`src/rtl/alu_issue_stage_if.sv`:
```
// Bundle between the decode/issue stage and its neighbours: upstream instruction
// handshake plus the registered ID/EX slot that feeds the ALU. The slave side is the stage.
interface alu_issue_stage_if #(
  parameter int XLEN = 32
);
  logic            flush;
  logic            in_valid;
  logic            in_ready;
  logic [31:0]     in_inst;
  logic [XLEN-1:0] in_pc;
  logic [XLEN-1:0] in_rs1_data;
  logic [XLEN-1:0] in_rs2_data;
  logic            out_valid;
  logic            out_ready;
  logic [3:0]      out_alu_control;
  logic [XLEN-1:0] out_operand_a;
  logic [XLEN-1:0] out_operand_b;
  logic [XLEN-1:0] out_pc;
  logic [4:0]      out_rd;
  logic            out_writes_rd;
  logic            out_illegal;

  modport slave (
    input  flush, in_valid, in_inst, in_pc, in_rs1_data, in_rs2_data, out_ready,
    output in_ready, out_valid, out_alu_control, out_operand_a, out_operand_b,
           out_pc, out_rd, out_writes_rd, out_illegal
  );

  modport master (
    output flush, in_valid, in_inst, in_pc, in_rs1_data, in_rs2_data, out_ready,
    input  in_ready, out_valid, out_alu_control, out_operand_a, out_operand_b,
           out_pc, out_rd, out_writes_rd, out_illegal
  );
endinterface

```
`src/rtl/alu_issue_stage.sv`:
```
// RV32I decode/issue stage: decodes the ALU op, selects operands/immediates and
// holds them in a single registered ID/EX slot behind a valid/ready handshake.
module alu_issue_stage #(
  parameter int XLEN = 32
) (
  input logic              clk,
  input logic              rst,
  alu_issue_stage_if.slave bus
);

  typedef enum logic [3:0] {
    ALU_ADD  = 4'b0000,
    ALU_SUB  = 4'b0001,
    ALU_SLL  = 4'b0010,
    ALU_SLT  = 4'b0011,
    ALU_SLTU = 4'b0100,
    ALU_XOR  = 4'b0101,
    ALU_SRL  = 4'b0110,
    ALU_SRA  = 4'b0111,
    ALU_OR   = 4'b1000,
    ALU_AND  = 4'b1001
  } alu_op_e;

  localparam logic [6:0] OPC_OP     = 7'b0110011;
  localparam logic [6:0] OPC_OP_IMM = 7'b0010011;
  localparam logic [6:0] OPC_LUI    = 7'b0110111;
  localparam logic [6:0] OPC_AUIPC  = 7'b0010111;
  localparam logic [6:0] OPC_LOAD   = 7'b0000011;
  localparam logic [6:0] OPC_STORE  = 7'b0100011;
  localparam logic [6:0] OPC_BRANCH = 7'b1100011;
  localparam logic [6:0] OPC_JAL    = 7'b1101111;
  localparam logic [6:0] OPC_JALR   = 7'b1100111;

  logic [6:0]      opcode;
  logic [2:0]      funct3;
  logic [6:0]      funct7;
  logic [4:0]      rd_idx;
  logic [XLEN-1:0] imm_i, imm_s, imm_u, shamt;

  assign opcode = bus.in_inst[6:0];
  assign funct3 = bus.in_inst[14:12];
  assign funct7 = bus.in_inst[31:25];
  assign rd_idx = bus.in_inst[11:7];
  assign imm_i  = {{20{bus.in_inst[31]}}, bus.in_inst[31:20]};
  assign imm_s  = {{20{bus.in_inst[31]}}, bus.in_inst[31:25], bus.in_inst[11:7]};
  assign imm_u  = {bus.in_inst[31:12], 12'b0};
  assign shamt  = {27'b0, bus.in_inst[24:20]};

  function automatic alu_op_e f3_op(input logic [2:0] f3);
    case (f3)
      3'b000:  return ALU_ADD;
      3'b001:  return ALU_SLL;
      3'b010:  return ALU_SLT;
      3'b011:  return ALU_SLTU;
      3'b100:  return ALU_XOR;
      3'b101:  return ALU_SRL;
      3'b110:  return ALU_OR;
      default: return ALU_AND;
    endcase
  endfunction

  alu_op_e         dec_ctrl;
  logic [XLEN-1:0] dec_a, dec_b;
  logic            dec_writes, dec_illegal;

  always_comb begin
    dec_ctrl    = ALU_ADD;
    dec_a       = '0;
    dec_b       = '0;
    dec_writes  = 1'b0;
    dec_illegal = 1'b0;
    case (opcode)
      OPC_OP: begin
        dec_a      = bus.in_rs1_data;
        dec_b      = bus.in_rs2_data;
        dec_writes = 1'b1;
        dec_ctrl   = f3_op(funct3);
        if (funct7 == 7'h20 && funct3 == 3'b000)      dec_ctrl = ALU_SUB;
        else if (funct7 == 7'h20 && funct3 == 3'b101) dec_ctrl = ALU_SRA;
        else if (funct7 != 7'h00)                     dec_illegal = 1'b1;
      end
      OPC_OP_IMM: begin
        dec_a      = bus.in_rs1_data;
        dec_b      = imm_i;
        dec_writes = 1'b1;
        dec_ctrl   = f3_op(funct3);
        if (funct3 == 3'b001) begin
          dec_b = shamt;
          if (funct7 != 7'h00) dec_illegal = 1'b1;
        end else if (funct3 == 3'b101) begin
          dec_b = shamt;
          if (funct7 == 7'h20)      dec_ctrl = ALU_SRA;
          else if (funct7 != 7'h00) dec_illegal = 1'b1;
        end
      end
      OPC_LUI: begin
        dec_b      = imm_u;
        dec_writes = 1'b1;
      end
      OPC_AUIPC: begin
        dec_a      = bus.in_pc;
        dec_b      = imm_u;
        dec_writes = 1'b1;
      end
      OPC_LOAD: begin
        dec_a       = bus.in_rs1_data;
        dec_b       = imm_i;
        dec_writes  = 1'b1;
        dec_illegal = (funct3 == 3'b011) || (funct3 == 3'b110) || (funct3 == 3'b111);
      end
      OPC_STORE: begin
        dec_a       = bus.in_rs1_data;
        dec_b       = imm_s;
        dec_illegal = funct3[2] || (funct3 == 3'b011);
      end
      OPC_BRANCH: begin
        dec_a = bus.in_rs1_data;
        dec_b = bus.in_rs2_data;
        case (funct3[2:1])
          2'b00:   dec_ctrl = ALU_SUB;
          2'b10:   dec_ctrl = ALU_SLT;
          2'b11:   dec_ctrl = ALU_SLTU;
          default: dec_illegal = 1'b1;
        endcase
      end
      OPC_JAL, OPC_JALR: begin
        // Link value pc+4 is computed by the ALU itself.
        dec_a       = bus.in_pc;
        dec_b       = 32'd4;
        dec_writes  = 1'b1;
        dec_illegal = (opcode == OPC_JALR) && (funct3 != 3'b000);
      end
      default: dec_illegal = 1'b1;
    endcase
    if (dec_illegal) begin
      dec_ctrl   = ALU_ADD;
      dec_a      = '0;
      dec_b      = '0;
      dec_writes = 1'b0;
    end
    if (rd_idx == 5'd0) dec_writes = 1'b0;
  end

  logic            valid_q, valid_d;
  alu_op_e         ctrl_q, ctrl_d;
  logic [XLEN-1:0] a_q, a_d, b_q, b_d, pc_q, pc_d;
  logic [4:0]      rd_q, rd_d;
  logic            writes_rd_q, writes_rd_d;
  logic            illegal_q, illegal_d;
  logic            in_ready, load;

  assign in_ready     = (!valid_q || bus.out_ready) && !bus.flush;
  assign load         = bus.in_valid && in_ready;
  assign bus.in_ready = in_ready;

  always_comb begin
    valid_d     = valid_q;
    ctrl_d      = ctrl_q;
    a_d         = a_q;
    b_d         = b_q;
    pc_d        = pc_q;
    rd_d        = rd_q;
    writes_rd_d = writes_rd_q;
    illegal_d   = illegal_q;
    if (bus.flush) begin
      valid_d = 1'b0;
    end else if (load) begin
      valid_d     = 1'b1;
      ctrl_d      = dec_ctrl;
      a_d         = dec_a;
      b_d         = dec_b;
      pc_d        = bus.in_pc;
      rd_d        = rd_idx;
      writes_rd_d = dec_writes;
      illegal_d   = dec_illegal;
    end else if (bus.out_ready) begin
      valid_d = 1'b0;
    end
  end

  always_ff @(posedge clk) begin
    if (rst) begin
      valid_q     <= 1'b0;
      ctrl_q      <= ALU_ADD;
      a_q         <= '0;
      b_q         <= '0;
      pc_q        <= '0;
      rd_q        <= '0;
      writes_rd_q <= 1'b0;
      illegal_q   <= 1'b0;
    end else begin
      valid_q     <= valid_d;
      ctrl_q      <= ctrl_d;
      a_q         <= a_d;
      b_q         <= b_d;
      pc_q        <= pc_d;
      rd_q        <= rd_d;
      writes_rd_q <= writes_rd_d;
      illegal_q   <= illegal_d;
    end
  end

  assign bus.out_valid       = valid_q;
  assign bus.out_alu_control = ctrl_q;
  assign bus.out_operand_a   = a_q;
  assign bus.out_operand_b   = b_q;
  assign bus.out_pc          = pc_q;
  assign bus.out_rd          = rd_q;
  assign bus.out_writes_rd   = writes_rd_q;
  assign bus.out_illegal     = illegal_q;

endmodule

```
`src/flat_wrapper.sv`:
```
// flat-port wrapper written by rule: the top's interface ports become plain ports
module alu_issue_stage_flat 
#(
  parameter int XLEN = 32
)
  (clk, rst, bus_flush, bus_in_valid, bus_in_inst, bus_in_pc, bus_in_rs1_data, bus_in_rs2_data, bus_out_ready, bus_in_ready, bus_out_valid, bus_out_alu_control, bus_out_operand_a, bus_out_operand_b, bus_out_pc, bus_out_rd, bus_out_writes_rd, bus_out_illegal);
  alu_issue_stage_if #(.XLEN(XLEN)) bus_i ();
  input logic clk;
  input logic rst;
  input wire logic [$bits(bus_i.flush)-1:0] bus_flush;
  input wire logic [$bits(bus_i.in_valid)-1:0] bus_in_valid;
  input wire logic [$bits(bus_i.in_inst)-1:0] bus_in_inst;
  input wire logic [$bits(bus_i.in_pc)-1:0] bus_in_pc;
  input wire logic [$bits(bus_i.in_rs1_data)-1:0] bus_in_rs1_data;
  input wire logic [$bits(bus_i.in_rs2_data)-1:0] bus_in_rs2_data;
  input wire logic [$bits(bus_i.out_ready)-1:0] bus_out_ready;
  output wire logic [$bits(bus_i.in_ready)-1:0] bus_in_ready;
  output wire logic [$bits(bus_i.out_valid)-1:0] bus_out_valid;
  output wire logic [$bits(bus_i.out_alu_control)-1:0] bus_out_alu_control;
  output wire logic [$bits(bus_i.out_operand_a)-1:0] bus_out_operand_a;
  output wire logic [$bits(bus_i.out_operand_b)-1:0] bus_out_operand_b;
  output wire logic [$bits(bus_i.out_pc)-1:0] bus_out_pc;
  output wire logic [$bits(bus_i.out_rd)-1:0] bus_out_rd;
  output wire logic [$bits(bus_i.out_writes_rd)-1:0] bus_out_writes_rd;
  output wire logic [$bits(bus_i.out_illegal)-1:0] bus_out_illegal;
  assign bus_i.flush = bus_flush;
  assign bus_i.in_valid = bus_in_valid;
  assign bus_i.in_inst = bus_in_inst;
  assign bus_i.in_pc = bus_in_pc;
  assign bus_i.in_rs1_data = bus_in_rs1_data;
  assign bus_i.in_rs2_data = bus_in_rs2_data;
  assign bus_i.out_ready = bus_out_ready;
  assign bus_in_ready = bus_i.in_ready;
  assign bus_out_valid = bus_i.out_valid;
  assign bus_out_alu_control = bus_i.out_alu_control;
  assign bus_out_operand_a = bus_i.out_operand_a;
  assign bus_out_operand_b = bus_i.out_operand_b;
  assign bus_out_pc = bus_i.out_pc;
  assign bus_out_rd = bus_i.out_rd;
  assign bus_out_writes_rd = bus_i.out_writes_rd;
  assign bus_out_illegal = bus_i.out_illegal;
  alu_issue_stage #(.XLEN(XLEN)) u_core (.clk(clk), .rst(rst), .bus(bus_i));
endmodule
```
`config.mk`:
```
export PLATFORM = ihp-sg13g2
export DESIGN_NAME = alu_issue_stage_flat
export DESIGN_NICKNAME = d
export VERILOG_FILES = /design/src/rtl/alu_issue_stage_if.sv /design/src/rtl/alu_issue_stage.sv /design/src/flat_wrapper.sv
export SDC_FILE = /design/constraint.sdc
export NUM_CORES = 1
export LEC_CHECK = 0
export ABC_AREA = 1
export BUFFER_PORTS_ARGS = -buffer_cell sg13g2_buf_2
export CORE_UTILIZATION = 51
export DETAILED_ROUTE_END_ITERATION = 10
export MAX_ROUTING_LAYER = Metal4
export PLACE_DENSITY = 0.82
export SETUP_SLACK_MARGIN = 0.05
export SLEW_MARGIN = 20
export SYNTH_ARGS = -nofsm -noshare
export SYNTH_HDL_FRONTEND = slang
export SYNTH_SLANG_ARGS = --single-unit
```
`constraint.sdc`:
```
create_clock -name clk -period 1.5 [get_ports clk]
set_input_delay 0.225 -clock clk [delete_from_list [all_inputs] [get_ports clk]]
set_output_delay 0.225 -clock clk [all_outputs]
set_load 0.02 [all_outputs]
```
`ihp-sg13g2_excerpts/config.mk`:
```
# Excerpt of ihp-sg13g2/config.mk
# A value set with ?= is a default, which the design's own settings replace.
export DONT_USE_CELLS += \
sg13g2_lgcp_1 \
sg13g2_sighold \
sg13g2_slgcp_1 \
sg13g2_dfrbp_2
export IO_PLACER_V ?= Metal2
export IO_PLACER_H ?= Metal3
export MIN_ROUTING_LAYER    ?= Metal2
export MAX_ROUTING_LAYER    ?= Metal5
```
`ihp-sg13g2_excerpts/tech.lef`:
```
# Excerpt of ihp-sg13g2/lef/sg13g2_tech.lef
LAYER Metal2
  TYPE ROUTING ;
  DIRECTION VERTICAL ;
  PITCH 0.48 ;
  WIDTH 0.20 ;
END Metal2
LAYER Metal3
  TYPE ROUTING ;
  DIRECTION HORIZONTAL ;
  PITCH 0.42 ;
  WIDTH 0.20 ;
END Metal3
LAYER Metal4
  TYPE ROUTING ;
  DIRECTION VERTICAL ;
  PITCH 0.48 ;
  WIDTH 0.20 ;
END Metal4
LAYER Metal5
  TYPE ROUTING ;
  DIRECTION HORIZONTAL ;
  PITCH 0.42 ;
  WIDTH 0.20 ;
END Metal5
# Excerpt of ihp-sg13g2/lef/sg13g2_stdcell.lef
SITE CoreSite
  CLASS CORE ;
  SIZE 0.48 BY 3.78 ;
END CoreSite
```
`ihp-sg13g2_excerpts/setRC.tcl`:
```
# Excerpt of ihp-sg13g2/setRC.tcl
# kohm/um and pF/um, for estimates until the routed wires are extracted.
set_layer_rc -layer Metal2 -resistance 2.53519E-03 -capacitance 1.69121E-04
set_layer_rc -layer Metal3 -resistance 1.54329E-03 -capacitance 1.82832E-04
set_layer_rc -layer Metal4 -resistance 6.31424E-04 -capacitance 1.66454E-04
set_layer_rc -layer Metal5 -resistance 6.84051E-04 -capacitance 8.57431E-05
set_wire_rc -signal -resistance 2.07259E-03 -capacitance 1.73072E-04
set_wire_rc -clock -resistance 2.48603E-03 -capacitance 1.44812E-04
```
`ihp-sg13g2_excerpts/cells.lib`:
```
/* An excerpt, not the whole library; the values are those that the flow read. It holds, for a
   selection of cell families, the type with the most total area after synthesis of the first run.
   Some cells of the worst setup path after layout of the first run are included. Some of that
   path's arcs have their delay table, with only the index points near the path's slews and loads.
   Where several tables fit an arc's edges, the slowest sets its delay; tables that set no delay on
   this path are left out. Everything else is left out. */
/* ihp-sg13g2/lib/sg13g2_stdcell_typ_1p20V_25C.lib */
library (sg13g2_stdcell_typ_1p20V_25C) {
  delay_model : table_lookup;
  capacitive_load_unit (1,pf);
  leakage_power_unit : "1pW";
  time_unit : "1ns";
  voltage_unit : "1V";
  nom_temperature : 25;
  nom_voltage : 1.2;
  operating_conditions (sg13g2_stdcell_typ_1p20V_25C) {
    process : 1;
    temperature : 25;
    voltage : 1.2;
  }
  lu_table_template (TIMING_DELAY_7x7ds1) {
    variable_1 : input_net_transition;
    variable_2 : total_output_net_capacitance;
  }
  cell (sg13g2_a21oi_1) {
    area : 9.072;
    cell_leakage_power : 114.477;
    pin (Y) {
      direction : "output";
      function : "!((A1*A2)+B1)";
      timing () {
        related_pin : "B1";
        timing_sense : negative_unate;
        timing_type : combinational;
        when : "(A1 * !A2)";
        cell_rise (TIMING_DELAY_7x7ds1) {
          index_1 ("0.0186, 0.0966");
          index_2 ("0.001, 0.0234");
          values ( \
            "0.0442518, 0.177882", \
            "0.0714742, 0.213119" \
          );
        }
      }
    }
    pin (A1) {
      direction : "input";
      capacitance : 0.00301392;
      rise_capacitance : 0.00298592;
      fall_capacitance : 0.00304192;
    }
    pin (A2) {
      direction : "input";
      capacitance : 0.00304949;
      rise_capacitance : 0.00309582;
      fall_capacitance : 0.00300316;
    }
    pin (B1) {
      direction : "input";
      capacitance : 0.00287829;
      rise_capacitance : 0.0029488;
      fall_capacitance : 0.00280779;
    }
  }
  cell (sg13g2_buf_1) {
    area : 7.2576;
    pin (X) {
      direction : "output";
      function : "A";
      timing () {
        related_pin : "A";
        timing_sense : positive_unate;
        timing_type : combinational;
        cell_fall (TIMING_DELAY_7x7ds1) {
          index_1 ("0.0186, 0.0966, 0.174");
          index_2 ("0.001, 0.0234, 0.039, 0.0648");
          values ( \
            "0.0526983, 0.107891, 0.142774, 0.200168", \
            "0.0854813, 0.142136, 0.177085, 0.234525", \
            "0.105421, 0.163464, 0.198522, 0.256115" \
          );
        }
      }
    }
    pin (A) {
      direction : "input";
      capacitance : 0.00226339;
      rise_capacitance : 0.00229273;
      fall_capacitance : 0.00223405;
    }
  }
  cell (sg13g2_dfrbpq_1) {
    area : 48.9888;
    cell_leakage_power : 510.516;
    pin (Q) {
      direction : "output";
      function : "IQ";
    }
    pin (CLK) {
      direction : "input";
      capacitance : 0.00276968;
      rise_capacitance : 0.00296935;
      fall_capacitance : 0.00253673;
    }
    pin (D) {
      direction : "input";
      capacitance : 0.00141962;
      rise_capacitance : 0.00140953;
      fall_capacitance : 0.00142972;
    }
    pin (RESET_B) {
      direction : "input";
      capacitance : 0.00508666;
      rise_capacitance : 0.00509659;
      fall_capacitance : 0.00507838;
    }
    ff (IQ,IQN) {
      clear : "RESET_B'";
      clocked_on : "CLK";
      next_state : "D";
    }
  }
  cell (sg13g2_nand2_1) {
    area : 7.2576;
    cell_leakage_power : 81.2456;
    pin (Y) {
      direction : "output";
      function : "!(A*B)";
    }
    pin (A) {
      direction : "input";
      capacitance : 0.00288593;
      rise_capacitance : 0.00292764;
      fall_capacitance : 0.00284422;
    }
    pin (B) {
      direction : "input";
      capacitance : 0.00297812;
      rise_capacitance : 0.00309603;
      fall_capacitance : 0.0028602;
    }
  }
  cell (sg13g2_nand2_2) {
    area : 10.8864;
    pin (Y) {
      direction : "output";
      function : "!(A*B)";
      timing () {
        related_pin : "B";
        timing_sense : negative_unate;
        timing_type : combinational;
        cell_fall (TIMING_DELAY_7x7ds1) {
          index_1 ("0.0966, 0.174");
          index_2 ("0.001, 0.0468");
          values ( \
            "0.0573555, 0.170153", \
            "0.0707263, 0.201703" \
          );
        }
      }
    }
    pin (A) {
      direction : "input";
      capacitance : 0.00559162;
      rise_capacitance : 0.00568422;
      fall_capacitance : 0.00549903;
    }
    pin (B) {
      direction : "input";
      capacitance : 0.00571313;
      rise_capacitance : 0.00595231;
      fall_capacitance : 0.00547395;
    }
  }
  cell (sg13g2_nor2_1) {
    area : 7.2576;
    cell_leakage_power : 82.9235;
    pin (Y) {
      direction : "output";
      function : "!(A+B)";
    }
    pin (A) {
      direction : "input";
      capacitance : 0.00304068;
      rise_capacitance : 0.00301218;
      fall_capacitance : 0.00306918;
    }
    pin (B) {
      direction : "input";
      capacitance : 0.00291906;
      rise_capacitance : 0.00299277;
      fall_capacitance : 0.00284534;
    }
  }
  cell (sg13g2_o21ai_1) {
    area : 9.072;
    cell_leakage_power : 126.64;
    pin (Y) {
      direction : "output";
      function : "!((A1+A2)*B1)";
      timing () {
        related_pin : "B1";
        timing_sense : negative_unate;
        timing_type : combinational;
        when : "(!A1 * A2)";
        cell_rise (TIMING_DELAY_7x7ds1) {
          index_1 ("0.0966, 0.174");
          index_2 ("0.001, 0.0234");
          values ( \
            "0.049992, 0.147256", \
            "0.0625123, 0.18345" \
          );
        }
      }
    }
    pin (A1) {
      direction : "input";
      capacitance : 0.00337155;
      rise_capacitance : 0.00346418;
      fall_capacitance : 0.00327892;
    }
    pin (A2) {
      direction : "input";
      capacitance : 0.0033406;
      rise_capacitance : 0.00352754;
      fall_capacitance : 0.00315366;
    }
    pin (B1) {
      direction : "input";
      capacitance : 0.00320963;
      rise_capacitance : 0.00329962;
      fall_capacitance : 0.00311964;
    }
  }
}
```
**Cells and area after synthesis of the first run, for the excerpt's cell types**

Cells by type:

| cell type | count | area of all instances (sq um) |
|---|---|---|
| dfrbpq_1 | 108 | 5290.8 |
| nand2_1 | 155 | 1124.9 |
| a21oi_1 | 107 | 970.7 |
| nor2_1 | 67 | 486.3 |
| o21ai_1 | 37 | 335.7 |
| buf_1 | 24 | 174.2 |
| nand2_2 | 7 | 76.2 |
| other types (18) | 236 | 2353.1 |
| total | 741 | 10811.8 |

**Cell delays on the worst setup path of the routed design of the first run**

Extracted parasitics: loads include the wires, and delays are computed at the effective capacitance, not at the whole load.

- Path kind: reg2reg
- Clock arrival at the launching flip-flop: 0.2977 ns

Arc by arc:

| cell type | pins | edge in and out | input wire delay (ns) | input slew (ns) | fanout | load (pF) | cell delay (ns) | arrival at the output (ns) |
|---|---|---|---|---|---|---|---|---|
| dfrbpq_1 | CLK to Q | rise to fall | 0.0000 | 0.0298 | 2 | 0.0065 | 0.1731 | 0.4709 |
| nor2b_1 | B_N to Y | fall to fall | 0.0000 | 0.0292 | 2 | 0.0081 | 0.0807 | 0.5516 |
| nor2_1 | B to Y | fall to rise | 0.0001 | 0.0378 | 2 | 0.0111 | 0.1022 | 0.6539 |
| nand2_2 | B to Y | rise to fall | 0.0001 | 0.1082 | 6 | 0.0376 | 0.1509 | 0.8049 |
| buf_2 | A to X | fall to fall | 0.0011 | 0.1281 | 5 | 0.0263 | 0.1418 | 0.9478 |
| buf_1 | A to X | fall to fall | 0.0008 | 0.0546 | 6 | 0.0234 | 0.1236 | 1.0723 |
| buf_1 | A to X | fall to fall | 0.0001 | 0.0789 | 4 | 0.0181 | 0.1209 | 1.1932 |
| a21oi_1 | B1 to Y | fall to rise | 0.0002 | 0.0650 | 1 | 0.0073 | 0.0996 | 1.2930 |
| nand3_1 | C to Y | rise to fall | 0.0001 | 0.0901 | 1 | 0.0074 | 0.1207 | 1.4138 |
| o21ai_1 | B1 to Y | fall to rise | 0.0001 | 0.1005 | 1 | 0.0092 | 0.0865 | 1.5005 |
| nor2_2 | A to Y | rise to fall | 0.0001 | 0.1331 | 1 | 0.0018 | 0.0574 | 1.5580 |

- Data arrival time: 1.5580 ns
- Data required time: 1.6769 ns
- Slack: 0.1189 ns

==> impl_metrics.json, run 1 <==
{
  "status": "finished, violations left",
  "violations": "fanout limit",
  "vias": 6233,
  "n_antenna_cell": 0,
  "wl_um": 28100,
  "grt_first_pass_wirelength_um": 43300,
  "worstReg2RegStart": "u_core.bus.out_valid",
  "critPathArrivalTime_ps": 1560,
  "drc": 0,
  "layout_commonest_cell": "buf_2",
  "cp_num_buf_inv": 3,
  "cts_tree": "built",
  "tap_cells": 0,
  "io_pins": 242,
  "synth_cells": 741,
  "worstHoldPathType": "in2reg",
  "clk_pin_slew_worst_paths_ps": 30,
  "finalHoldViolations": 0,
  "p_seq_share_pct": 56.8,
  "cp_max_fo": 6,
  "rsz0062_at_grt": "yes",
  "setup_violations": 0,
  "hold_ws_ps": 51.1,
  "combPwrFrac_pct": 9.0,
  "fin_skew_ps": 7.14,
  "ys_seq_area_share_pct": 48.9,
  "cts-root-buf": "buf_8",
  "rows": 38,
  "syn_area_um2": 10800,
  "antenna_found_initial": 0,
  "first_pass_iters": 4,
  "critPathMaxStageDelay_ps": 170,
  "viasPerCell": 5.42,
  "crit_path_start": "u_core.bus.out_valid",
  "synth.area.mux_share_pct": 0,
  "final.fill_count": 1043,
  "final_util_pct": 71.7,
  "critPathSlowestCell": "dfrbpq_1",
  "cpLargestDelayFamily": "simple AND/OR/NAND/NOR gates",
  "p_clk_share_pct": 34.2,
  "drv_fanout": 1,
  "grt_start_max_net_pins": 17,
  "syn_avg_cell_area_um2": 14.6,
  "switching_share_pct": 17.2,
  "max_clock_freq_ghz": 0.724,
  "synth_warnings": 1,
  "cts_sinks": 108,
  "ys_ff_latch": 108,
  "grt_pass1_vias": 6588,
  "ant_nets": 0,
  "worst_pin_slew_ps": 226,
  "die_h_um": 181,
  "clock_latency_ps": 300,
  "p_leak_nw": 456,
  "drive_above_1_share_pct": 29.4,
  "cts-htree-levels": 4,
  "post_drt_wl_per_cell_um": 24.4,
  "crit_top_cell": "buf_1",
  "fin_nets": 1281,
  "ir_worst_vdd_mv": 17.8,
  "path_class": "reg2reg",
  "dpl.hpwl_um": 23000,
  "min_period_over_period_pct": 92.1,
  "timing.slew.headroom_pct": 91.0,
  "synth_compound_area_share_pct": 13.3,
  "crit_required_ps": 1680,
  "switchingPower_mw": 1.22,
  "area_growth_pct": 38.2,
  "pwr_density_cell_nw_per_um2": 476,
  "maxCapViolCount": 0,
  "power.internal_mw": 5.89,
  "initial_core_util_pct": 51.9,
  "design.die.area_um2": 32600,
  "port_buffers": 241,
  "synth_comb_area_leader": "simple AND/OR/NAND/NOR gates",
  "cts_made_buffers": 17,
  "drv_slew": 0,
  "synthSimpleGateAreaFrac_pct": 30.7,
  "hp-start": "bus_flush",
  "drt_iter0_drc": 447,
  "final.min_clock_period_ps": 1380,
  "synthXorXnorAreaFrac_pct": 0,
  "start_kind": "register",
  "gp_congestion": 0.715,
  "synthDistinctLibCells": 25,
  "core-area_um2": 20800,
  "clk_path_buf_depth": 2,
  "final_cell_mix": "259 x buf_2, 155 x nand2_1, 108 x dfrbpq_1, 108 x tiehi, 107 x a21oi_1",
  "die_w_um": 181,
  "end_kind": "register",
  "crit_chain": "nor2b_1, nor2_1, nand2_2, buf_2, buf_1, buf_1, a21oi_1, nand3_1, o21ai_1, nor2_2",
  "overflow": 0,
  "track_usage_pct": 15.9
}
-- power groups by stage --
stage / sequential (mW) / combinational, mW / clock (mW)
after floorplan: 4.12 / 0.289 / 0
after global placement: 4.07 / 0.619 / 0
after detailed placement: 4.07 / 0.629 / 0
after CTS: 4.04 / 0.633 / 2.46
after global routing: 4.04 / 0.703 / 2.57
final: 4.04 / 0.642 / 2.43
-- cell type report --
class,instances,area [µm²],area share [%]
repair buffers,342,3200,21.5
clock inverters,4,21.8,0.146
inverters,22,127,0.850
multi-input cells,549,4760,31.9
tie cells,108,784,5.25
clock buffers,17,749,5.02
flip-flops and latches,108,5290,35.4
-- per-layer routing --
metal | up-vias | GRT usage (%) | wire (µm)
Metal1 | 3280 | - | -
Metal2 | 2787 | 28.9 | 14800
Metal3 | 166 | 17.7 | 12200
Metal4 | 0 | 0.356 | 1020
Metal5 | - | - | 0
-- flip-flops by register name (all words and copies together) (netlist names) --
register                    cells
u_core.bus.out_illegal          1
u_core.bus.out_writes_rd        1
u_core.bus.out_alu_control      4
u_core.bus.out_rd               5
u_core.bus.out_operand_a       32
u_core.bus.out_pc              32
u_core.bus.out_valid            1
u_core.bus.out_operand_b       32
-- path summary, 6_finish.rpt --
kind | endpoint | slack [ps] | depth (start not counted)
max | u_core.bus.out_operand_b[22] | 120 | 10
max reg2reg | u_core.bus.out_operand_b[22] | 120 | 10
min reg2reg | u_core.bus.out_rd[3] | 290 | 2
min | u_core.bus.out_valid | 50 | 2
-- worst reg2reg max path, stage by stage, from the launching register on --
cell      delay [ps]
dfrbpq_1         170
nor2b_1           80
nor2_1           100
nand2_2          150
buf_2            140
buf_1            120
buf_1            120
a21oi_1          100
nand3_1          120
o21ai_1           90
nor2_2            60
-- metrics by stage --
stage	area, µm²	total power, mW	TNS (ps)	setup slack, ps	std cells
final	14900	7.11	0	119	1150
after global routing	14900	7.32	0	34.4	1150
after CTS	14900	7.13	0	89.3	1149
after detailed placement	14100	4.70	-1430	-93.5	1128
after global placement	14100	4.69	-232	-24.6	1128
after floorplan	11600	4.41	0	187	848
-- synthesized netlist by cell type --
master / count / area share [%]
a21oi_1: 107 / 9.0
a221oi_1: 5 / 0.67
a22oi_1: 5 / 0.50
buf_1: 24 / 1.6
buf_16: 2 / 0.84
buf_2: 28 / 2.3
buf_4: 6 / 0.81
buf_8: 1 / 0.22
dfrbpq_1: 108 / 49
inv_1: 18 / 0.91
inv_2: 4 / 0.27
nand2_1: 155 / 10
nand2_2: 7 / 0.70
nand2b_1: 3 / 0.25
nand3_1: 54 / 4.5
nand3b_1: 1 / 0.12
nand4_1: 33 / 3.3
nor2_1: 67 / 4.5
nor2_2: 25 / 2.5
nor2b_1: 40 / 3.4
nor2b_2: 2 / 0.23
nor3_1: 6 / 0.50
nor3_2: 2 / 0.30
o21ai_1: 37 / 3.1
tiehi: 1 / 0.067
-- logic make-up (layout without fill, tap and decap cells) --
kind of cell	after synthesis	after routing
AOI/OAI and AO/OA	154	154
other	1	108
DFF	108	108
and+or+nand+nor	395	395
buffers and inverters	83	385
-- repair_timing --
action | 4_1_cts | 5_1_grt
setup buffers | 0 | 1
endpoints found under the setup margin | 0 | 26
hold buffers | 0 | 0
gates resized for setup | 0 | 8
Power figures use the tool's default switching activity.
==> inputs of run 2 (changes only) <==
--- a/config.mk
+++ b/config.mk
@@ -5,12 +5,12 @@
 export SDC_FILE = /design/constraint.sdc
 export NUM_CORES = 1
 export LEC_CHECK = 0
-export ABC_AREA = 1
+export ABC_AREA = 0
 export BUFFER_PORTS_ARGS = -buffer_cell sg13g2_buf_2
 export CORE_UTILIZATION = 51
 export DETAILED_ROUTE_END_ITERATION = 10
 export MAX_ROUTING_LAYER = Metal4
-export PLACE_DENSITY = 0.82
+export PLACE_DENSITY = 0.9
 export SETUP_SLACK_MARGIN = 0.05
 export SLEW_MARGIN = 20
 export SYNTH_ARGS = -nofsm -noshare
==> run 2 against run 1 <==
The flow still finishes with violations (fanout limit). Wire length increased by 0.27%. Maximum frequency increased by 3.8%. Flip-flop and latch count did not move. Critical endpoint is now u_core.bus.out_operand_a[20]. Largest power group unchanged.
==> impl_metrics.json, run 2 <==
{
  "synthDistinctLibCells": 36,
  "worst_pin_slew_ps": 280,
  "end_kind": "register",
  "io_pins": 242,
  "yosysMostFrequentCell": "nand2_1",
  "clock_latency_ps": 290,
  "pwr_density_cell_nw_per_um2": 492,
  "crit_required_ps": 1650,
  "cts_sinks": 108,
  "layoutNonFillerInstCount": 1029,
  "vias": 5886,
  "cts_tree": "built",
  "initial_core_util_pct": 52.8,
  "final_cell_mix": "255 x buf_2, 113 x nand2_1, 108 x dfrbpq_1, 108 x tiehi, 77 x buf_1",
  "die_h_um": 179,
  "first_pass_iters": 4,
  "cp_max_fo": 8,
  "synth_warnings": 1,
  "port_buffers": 241,
  "fin_nets": 1160,
  "worstHoldPathType": "in2reg",
  "synth_top_cell_area_share_pct": 49.7,
  "grt_first_pass_wirelength_um": 41700,
  "ys_ff_latch": 108,
  "layout_commonest_cell": "buf_2",
  "rsz0062_at_grt": "no",
  "die_w_um": 179,
  "hold_ws_ps": 72.4,
  "p_seq_share_pct": 56.8,
  "synth_cells": 618,
  "cts-root-buf": "buf_8",
  "combPwrFrac_pct": 9.0,
  "status": "finished, violations left",
  "finalHoldViolations": 0,
  "track_usage_pct": 15.8,
  "setup_violations": 0,
  "max_clock_freq_ghz": 0.752,
  "core-area_um2": 20100,
  "cts-htree-levels": 4,
  "dr_wl_metal3_um": 11700,
  "antenna_found_initial": 0,
  "post-cts-setup-buffer-count": 0,
  "switchingPower_mw": 1.23,
  "synth.area.top_cells": "dfrbpq_1 50%, nand2_1 7.8%, nor4_2 5.3%, a221oi_1 5.0%, a21oi_1 3.9%",
  "final.fill_count": 926,
  "tap_cells": 0,
  "maxCapViolCount": 0,
  "p_leak_nw": 456,
  "total_power_mw": 7.10,
  "timing.slew.headroom_pct": 88.8,
  "wl_metal4_um": 1300,
  "drc": 0,
  "critPathMaxStageDelay_ps": 180,
  "path_class": "reg2reg",
  "ys_seq_area_share_pct": 49.7,
  "final.min_clock_period_ps": 1330,
  "tns_ps": 0,
  "design.die.area_um2": 32200,
  "yosysTopAreaCell": "dfrbpq_1",
  "crit_cells": 8,
  "crit_chain": "nor2b_1, nor2_1, nand2_2, nor2_2, buf_8, buf_2, a22oi_1, o21ai_1",
  "r2r_end": "u_core.bus.out_operand_a[20]",
  "top_layer": "Metal4",
  "violations": "fanout limit",
  "critPathSlowestCell": "dfrbpq_1",
  "post_drt_wl_per_cell_um": 27.3,
  "grt_pass1_vias": 5990,
  "ir_worst_vdd_mv": 16.8,
  "power.internal_mw": 5.87,
  "grt_start_max_net_pins": 17,
  "dp_cells": 1008,
  "syn_area_um2": 10600,
  "rows": 37,
  "p_clk_share_pct": 34.1,
  "overflow": 0,
  "n_antenna_cell": 0,
  "switching_share_pct": 17.3,
  "start_kind": "register",
  "dpl.hpwl_um": 23200,
  "r2r.worst_path.cells": 8,
  "critPathCapture": "u_core.bus.out_operand_a[20]",
  "cpLargestDelayFamily": "simple AND/OR/NAND/NOR gates",
  "drive_above_1_share_pct": 31.4,
  "area_growth_pct": 35.5,
  "critPathArrivalTime_ps": 1480,
  "drt_iter0_drc": 459,
  "cts_made_buffers": 17,
  "syn_avg_cell_area_um2": 17.2,
  "viasPerCell": 5.72,
  "wl_um": 28100,
  "synth_ff_type": "dfrbpq_1",
  "fin_skew_ps": 2.93,
  "layout_setup_ws_ps": 170,
  "ys_top_cells_by_count": "114 x nand2_1, 108 x dfrbpq_1, 46 x a21oi_1, 42 x nor2_1, 38 x o21ai_1",
  "gp_congestion": 0.691,
  "cp_num_buf_inv": 2,
  "crit_path_start": "u_core.bus.out_valid",
  "clk_path_buf_depth": 2,
  "r2r_setup_slack_ps": 170,
  "drv_slew": 0,
  "holdBufCountCts": 0,
  "ant_nets": 0,
  "worstReg2RegStart": "u_core.bus.out_valid",
  "clk_pin_slew_worst_paths_ps": 30,
  "place_ws_ps": -37.7,
  "drv_fanout": 1,
  "min_period_over_period_pct": 88.7,
  "wl_metal2_um": 15100
}
[run 2: cell count changes after synthesis, moves of 32 or more]
| cell | change |
|---|---|
| nand3_1 | -48 |
| a221oi_1 | +32 |
| a21oi_1 | -61 |
| and2_1 | +33 |
| nand2_1 | -41 |
[run 2: how the worst min path moves through the flow]
| stage | from | cells past startpoint | to | slack (ps) |
|---|---|---|---|---|
| after floorplan | bus_flush | 1 | u_core.bus.out_valid | 280 |
| after global placement | u_core.bus.out_operand_a[2] | 2 | u_core.bus.out_operand_a[2] | 270 |
| after detailed placement | u_core.bus.out_operand_a[10] | 2 | u_core.bus.out_operand_a[10] | 280 |
| after CTS | bus_flush | 2 | u_core.bus.out_valid | 60 |
| after global routing | bus_flush | 2 | u_core.bus.out_valid | 60 |
| final | bus_flush | 2 | u_core.bus.out_valid | 70 |
[run 2: final cells by class]
type | instances | area [µm²] | area share, %
sequential | 108 | 5290 | 36.7
multi-input combinational | 440 | 4430 | 30.8
timing repair buffer | 344 | 3090 | 21.4
tie | 108 | 784 | 5.44
clock buffer | 17 | 749 | 5.20
inverter | 8 | 43.5 | 0.302
clock inverter | 4 | 21.8 | 0.151
[run 2: repair_timing]
item / in CTS / in global routing
gates resized for setup: 0 / 4
endpoints found under the setup margin: 0 / 65
hold endpoints to repair: 0 / 0
[run 2: stage by stage]
step | util (%) | cell area (µm²)
after detailed placement | 67.7 | 13600
after CTS | 71.5 | 14400
final | 71.6 | 14400
after floorplan | - | 11400
after global routing | 71.6 | 14400
after global placement | 67.7 | 13600
[run 2: power groups by stage]
| stage | Combinational [mW] | Clock [mW] | Sequential, mW |
|---|---|---|---|
| detailed placement | 0.625 | 0 | 4.07 |
| global route | 0.699 | 2.56 | 4.04 |
| finish | 0.641 | 2.42 | 4.03 |
| global placement | 0.611 | 0 | 4.07 |
| CTS | 0.630 | 2.46 | 4.03 |
| floorplan | 0.313 | 0 | 4.11 |
[run 2: cell families after synthesis]
family	Yosys count	synth area share, %
AOI/OAI and AO/OA	163	16.7
xor gates and xnor gates	1	0.136
buffers and inverters	69	8.58
DFF	108	49.7
muxes	2	0.341
other	1	0.0682
and+or+nand+nor	274	24.5
[run 2: metal layers]
metal	GRT usage (%)	vias up
Metal5	-	-
Metal4	0.238	0
Metal3	16.6	229
Metal2	30.4	2661
Metal1	-	2996
==> inputs of run 3 (changes only) <==
--- a/config.mk
+++ b/config.mk
@@ -7,6 +7,7 @@
 export LEC_CHECK = 0
 export ABC_AREA = 0
 export BUFFER_PORTS_ARGS = -buffer_cell sg13g2_buf_2
+export CORE_ASPECT_RATIO = 0.7
 export CORE_UTILIZATION = 51
 export DETAILED_ROUTE_END_ITERATION = 10
 export MAX_ROUTING_LAYER = Metal4
@@ -16,3 +17,4 @@
 export SYNTH_ARGS = -nofsm -noshare
 export SYNTH_HDL_FRONTEND = slang
 export SYNTH_SLANG_ARGS = --single-unit
+export TNS_END_PERCENT = 50
==> run 3 against run 2 <==
The run still ends with fanout limit unresolved. Non-clock buffer count increased by 24. Combinational power increased by 3.1%. Maximum frequency decreased by 1.8%. Critical path type unchanged. Largest cell class unchanged. Largest power group unchanged.
==> impl_metrics.json, run 3 (same netlist as run 2, synthesis figures left out) <==
{
  "area_growth_pct": 37.4,
  "core-area_um2": 20200,
  "overflow": 0,
  "track_usage_pct": 16.0,
  "layout_commonest_cell": "buf_2",
  "clk_path_buf_depth": 2,
  "worstHoldPathCells": 2,
  "drt_iter0_drc": 381,
  "worstHoldPathType": "in2reg",
  "dp_cells": 1031,
  "cts_tree": "built",
  "worst_pin_slew_ps": 262,
  "final_cell_mix": "259 x buf_2, 114 x nand2_1, 108 x dfrbpq_1, 108 x tiehi, 95 x buf_1",
  "vias": 5794,
  "grtUsagemetal3_pct": 19.8,
  "p_leak_nw": 446,
  "critPathArrivalTime_ps": 1520,
  "holdPathEnd": "u_core.bus.out_valid",
  "grt_first_pass_wirelength_um": 42000,
  "io_pins": 242,
  "port_buffers": 241,
  "drc": 0,
  "r2r_setup_slack_ps": 150,
  "clk_pin_slew_worst_paths_ps": 30,
  "n_antenna_cell": 0,
  "cts_made_buffers": 17,
  "first_pass_iters": 5,
  "min_period_over_period_pct": 90.3,
  "post_drt_wl_per_cell_um": 27.4,
  "clock_latency_ps": 290,
  "viasPerCell": 5.50,
  "max_clock_freq_ghz": 0.739,
  "cp_max_fo": 8,
  "grt.busiest_layer": "Metal2",
  "die_w_um": 208,
  "violations": "fanout limit",
  "drv_slew": 0,
  "layoutNonFillerInstCount": 1053,
  "setup_violations": 0,
  "status": "finished, violations left",
  "end_kind": "register",
  "crit_top_cell": "buf_1",
  "timing.slew.headroom_pct": 89.6,
  "ant_nets": 0,
  "switchingPower_mw": 1.24,
  "layout_setup_ws_ps": 146,
  "path_class": "reg2reg",
  "fin_skew_ps": 4.36,
  "tap_cells": 0,
  "grt_start_max_net_pins": 17,
  "grt_pass1_vias": 6047,
  "grt_util_metal4_pct": 0.317,
  "drive_above_1_share_pct": 31.1,
  "dpl.hpwl_um": 24300,
  "combPwrFrac_pct": 9.3,
  "power.internal_mw": 5.88,
  "r2r_end": "u_core.bus.out_pc[31]",
  "worstReg2RegStart": "u_core.bus.out_valid",
  "p_seq_share_pct": 56.7,
  "crit_required_ps": 1670,
  "antenna_found_initial": 0,
  "critPathMaxStageDelay_ps": 200,
  "p_clk_share_pct": 34.0,
  "maxCapViolCount": 0,
  "ir_worst_vdd_mv": 28.9,
  "gp_congestion": 0.747,
  "place_ws_ps": -88.1,
  "initial_core_util_pct": 52.7,
  "wl_um": 28900,
  "rows": 31,
  "cts-root-buf": "buf_8",
  "fin_nets": 1184,
  "total_power_mw": 7.11,
  "grt_use_metal2_pct": 26.7,
  "hp-start": "bus_flush",
  "drv_fanout": 1,
  "die_h_um": 156,
  "rsz0062_at_grt": "yes",
  "finalHoldViolations": 0,
  "start_kind": "register",
  "holdBufCountCts": 0,
  "cts-htree-levels": 4,
  "cts_sinks": 108,
  "crit_chain": "nor2b_1, nor2_1, nand2_1, buf_1, buf_1, buf_1, nand2_1, a21oi_1",
  "pwr_density_cell_nw_per_um2": 486,
  "switching_share_pct": 17.4,
  "final.min_clock_period_ps": 1350,
  "critPathSlowestCell": "buf_1",
  "r2r.worst_path.cells": 8,
  "design.die.area_um2": 32400
}
run 3: cell count changes in the layout (fill, tap and decap cells not counted):
cell	before	now
buf_1	77	95
buf_2	255	259
buf_8	6	8
nand2_1	113	114
nand2_2	4	3
run 3: power groups by stage:
stage	Combinational [mW]	Sequential (mW)	Clock [mW]
6_report	0.661	4.03	2.42
5_1_grt	0.718	4.04	2.54
4_1_cts	0.647	4.03	2.44
3_5_place_dp	0.643	4.07	0
3_3_place_gp	0.625	4.06	0
2_1_floorplan	0.313	4.11	0
run 3: timing repair:
action,4_1_cts,5_1_grt
resized for setup,0,3
endpoints found under the hold margin,0,0
setup buffers,0,1
endpoints found under the setup margin,0,48
run 3: critical path: cells and delay by family (launching register included):
| kind | cells | cell delay [ps] |
|---|---|---|
| AOI/OAI and AO/OA | 1 | 80 |
| buffers and inverters | 3 | 520 |
| DFF | 1 | 180 |
| and+or+nand+nor | 4 | 440 |
run 3: worst max-delay path by stage:
stage	startpoint	endpoint	slack, ps	cells past startpoint
floorplan	bus_in_inst[26]	u_core.bus.out_operand_a[16]	140	9
global placement	bus_in_inst[26]	u_core.bus.out_operand_b[5]	-30	9
detailed placement	bus_in_inst[26]	u_core.bus.out_operand_b[10]	-90	9
CTS	u_core.bus.out_valid	u_core.bus.out_operand_a[9]	90	7
global route	u_core.bus.out_valid	u_core.bus.out_rd[0]	20	8
finish	u_core.bus.out_valid	u_core.bus.out_pc[31]	150	8
run 3: cell type report:
type / instances / area, µm²
Fill cell: 937 / 5570
Sequential cell: 108 / 5290
Multi-Input combinational cell: 440 / 4430
Timing Repair Buffer: 368 / 3310
Tie cell: 108 / 784
Clock buffer: 17 / 749
Inverter: 8 / 43.5
Clock inverter: 4 / 21.8
run 3: stage by stage:
step,TNS [ps],utilization (%),hold slack [ps],cell area (µm²)
floorplan,0,-,284,11400
global placement,-595,68.4,271,13800
detailed placement,-2130,68.5,277,13800
CTS,0,72.3,49.6,14600
global route,0,72.4,42.2,14600
finish,0,72.4,69.3,14600
run 3: routing by layer:
metal / routed length, µm / part of all wire [%]
Metal2: 14100 / 49
Metal3: 13700 / 47
Metal4: 1070 / 3.7
Metal5: 0 / 0
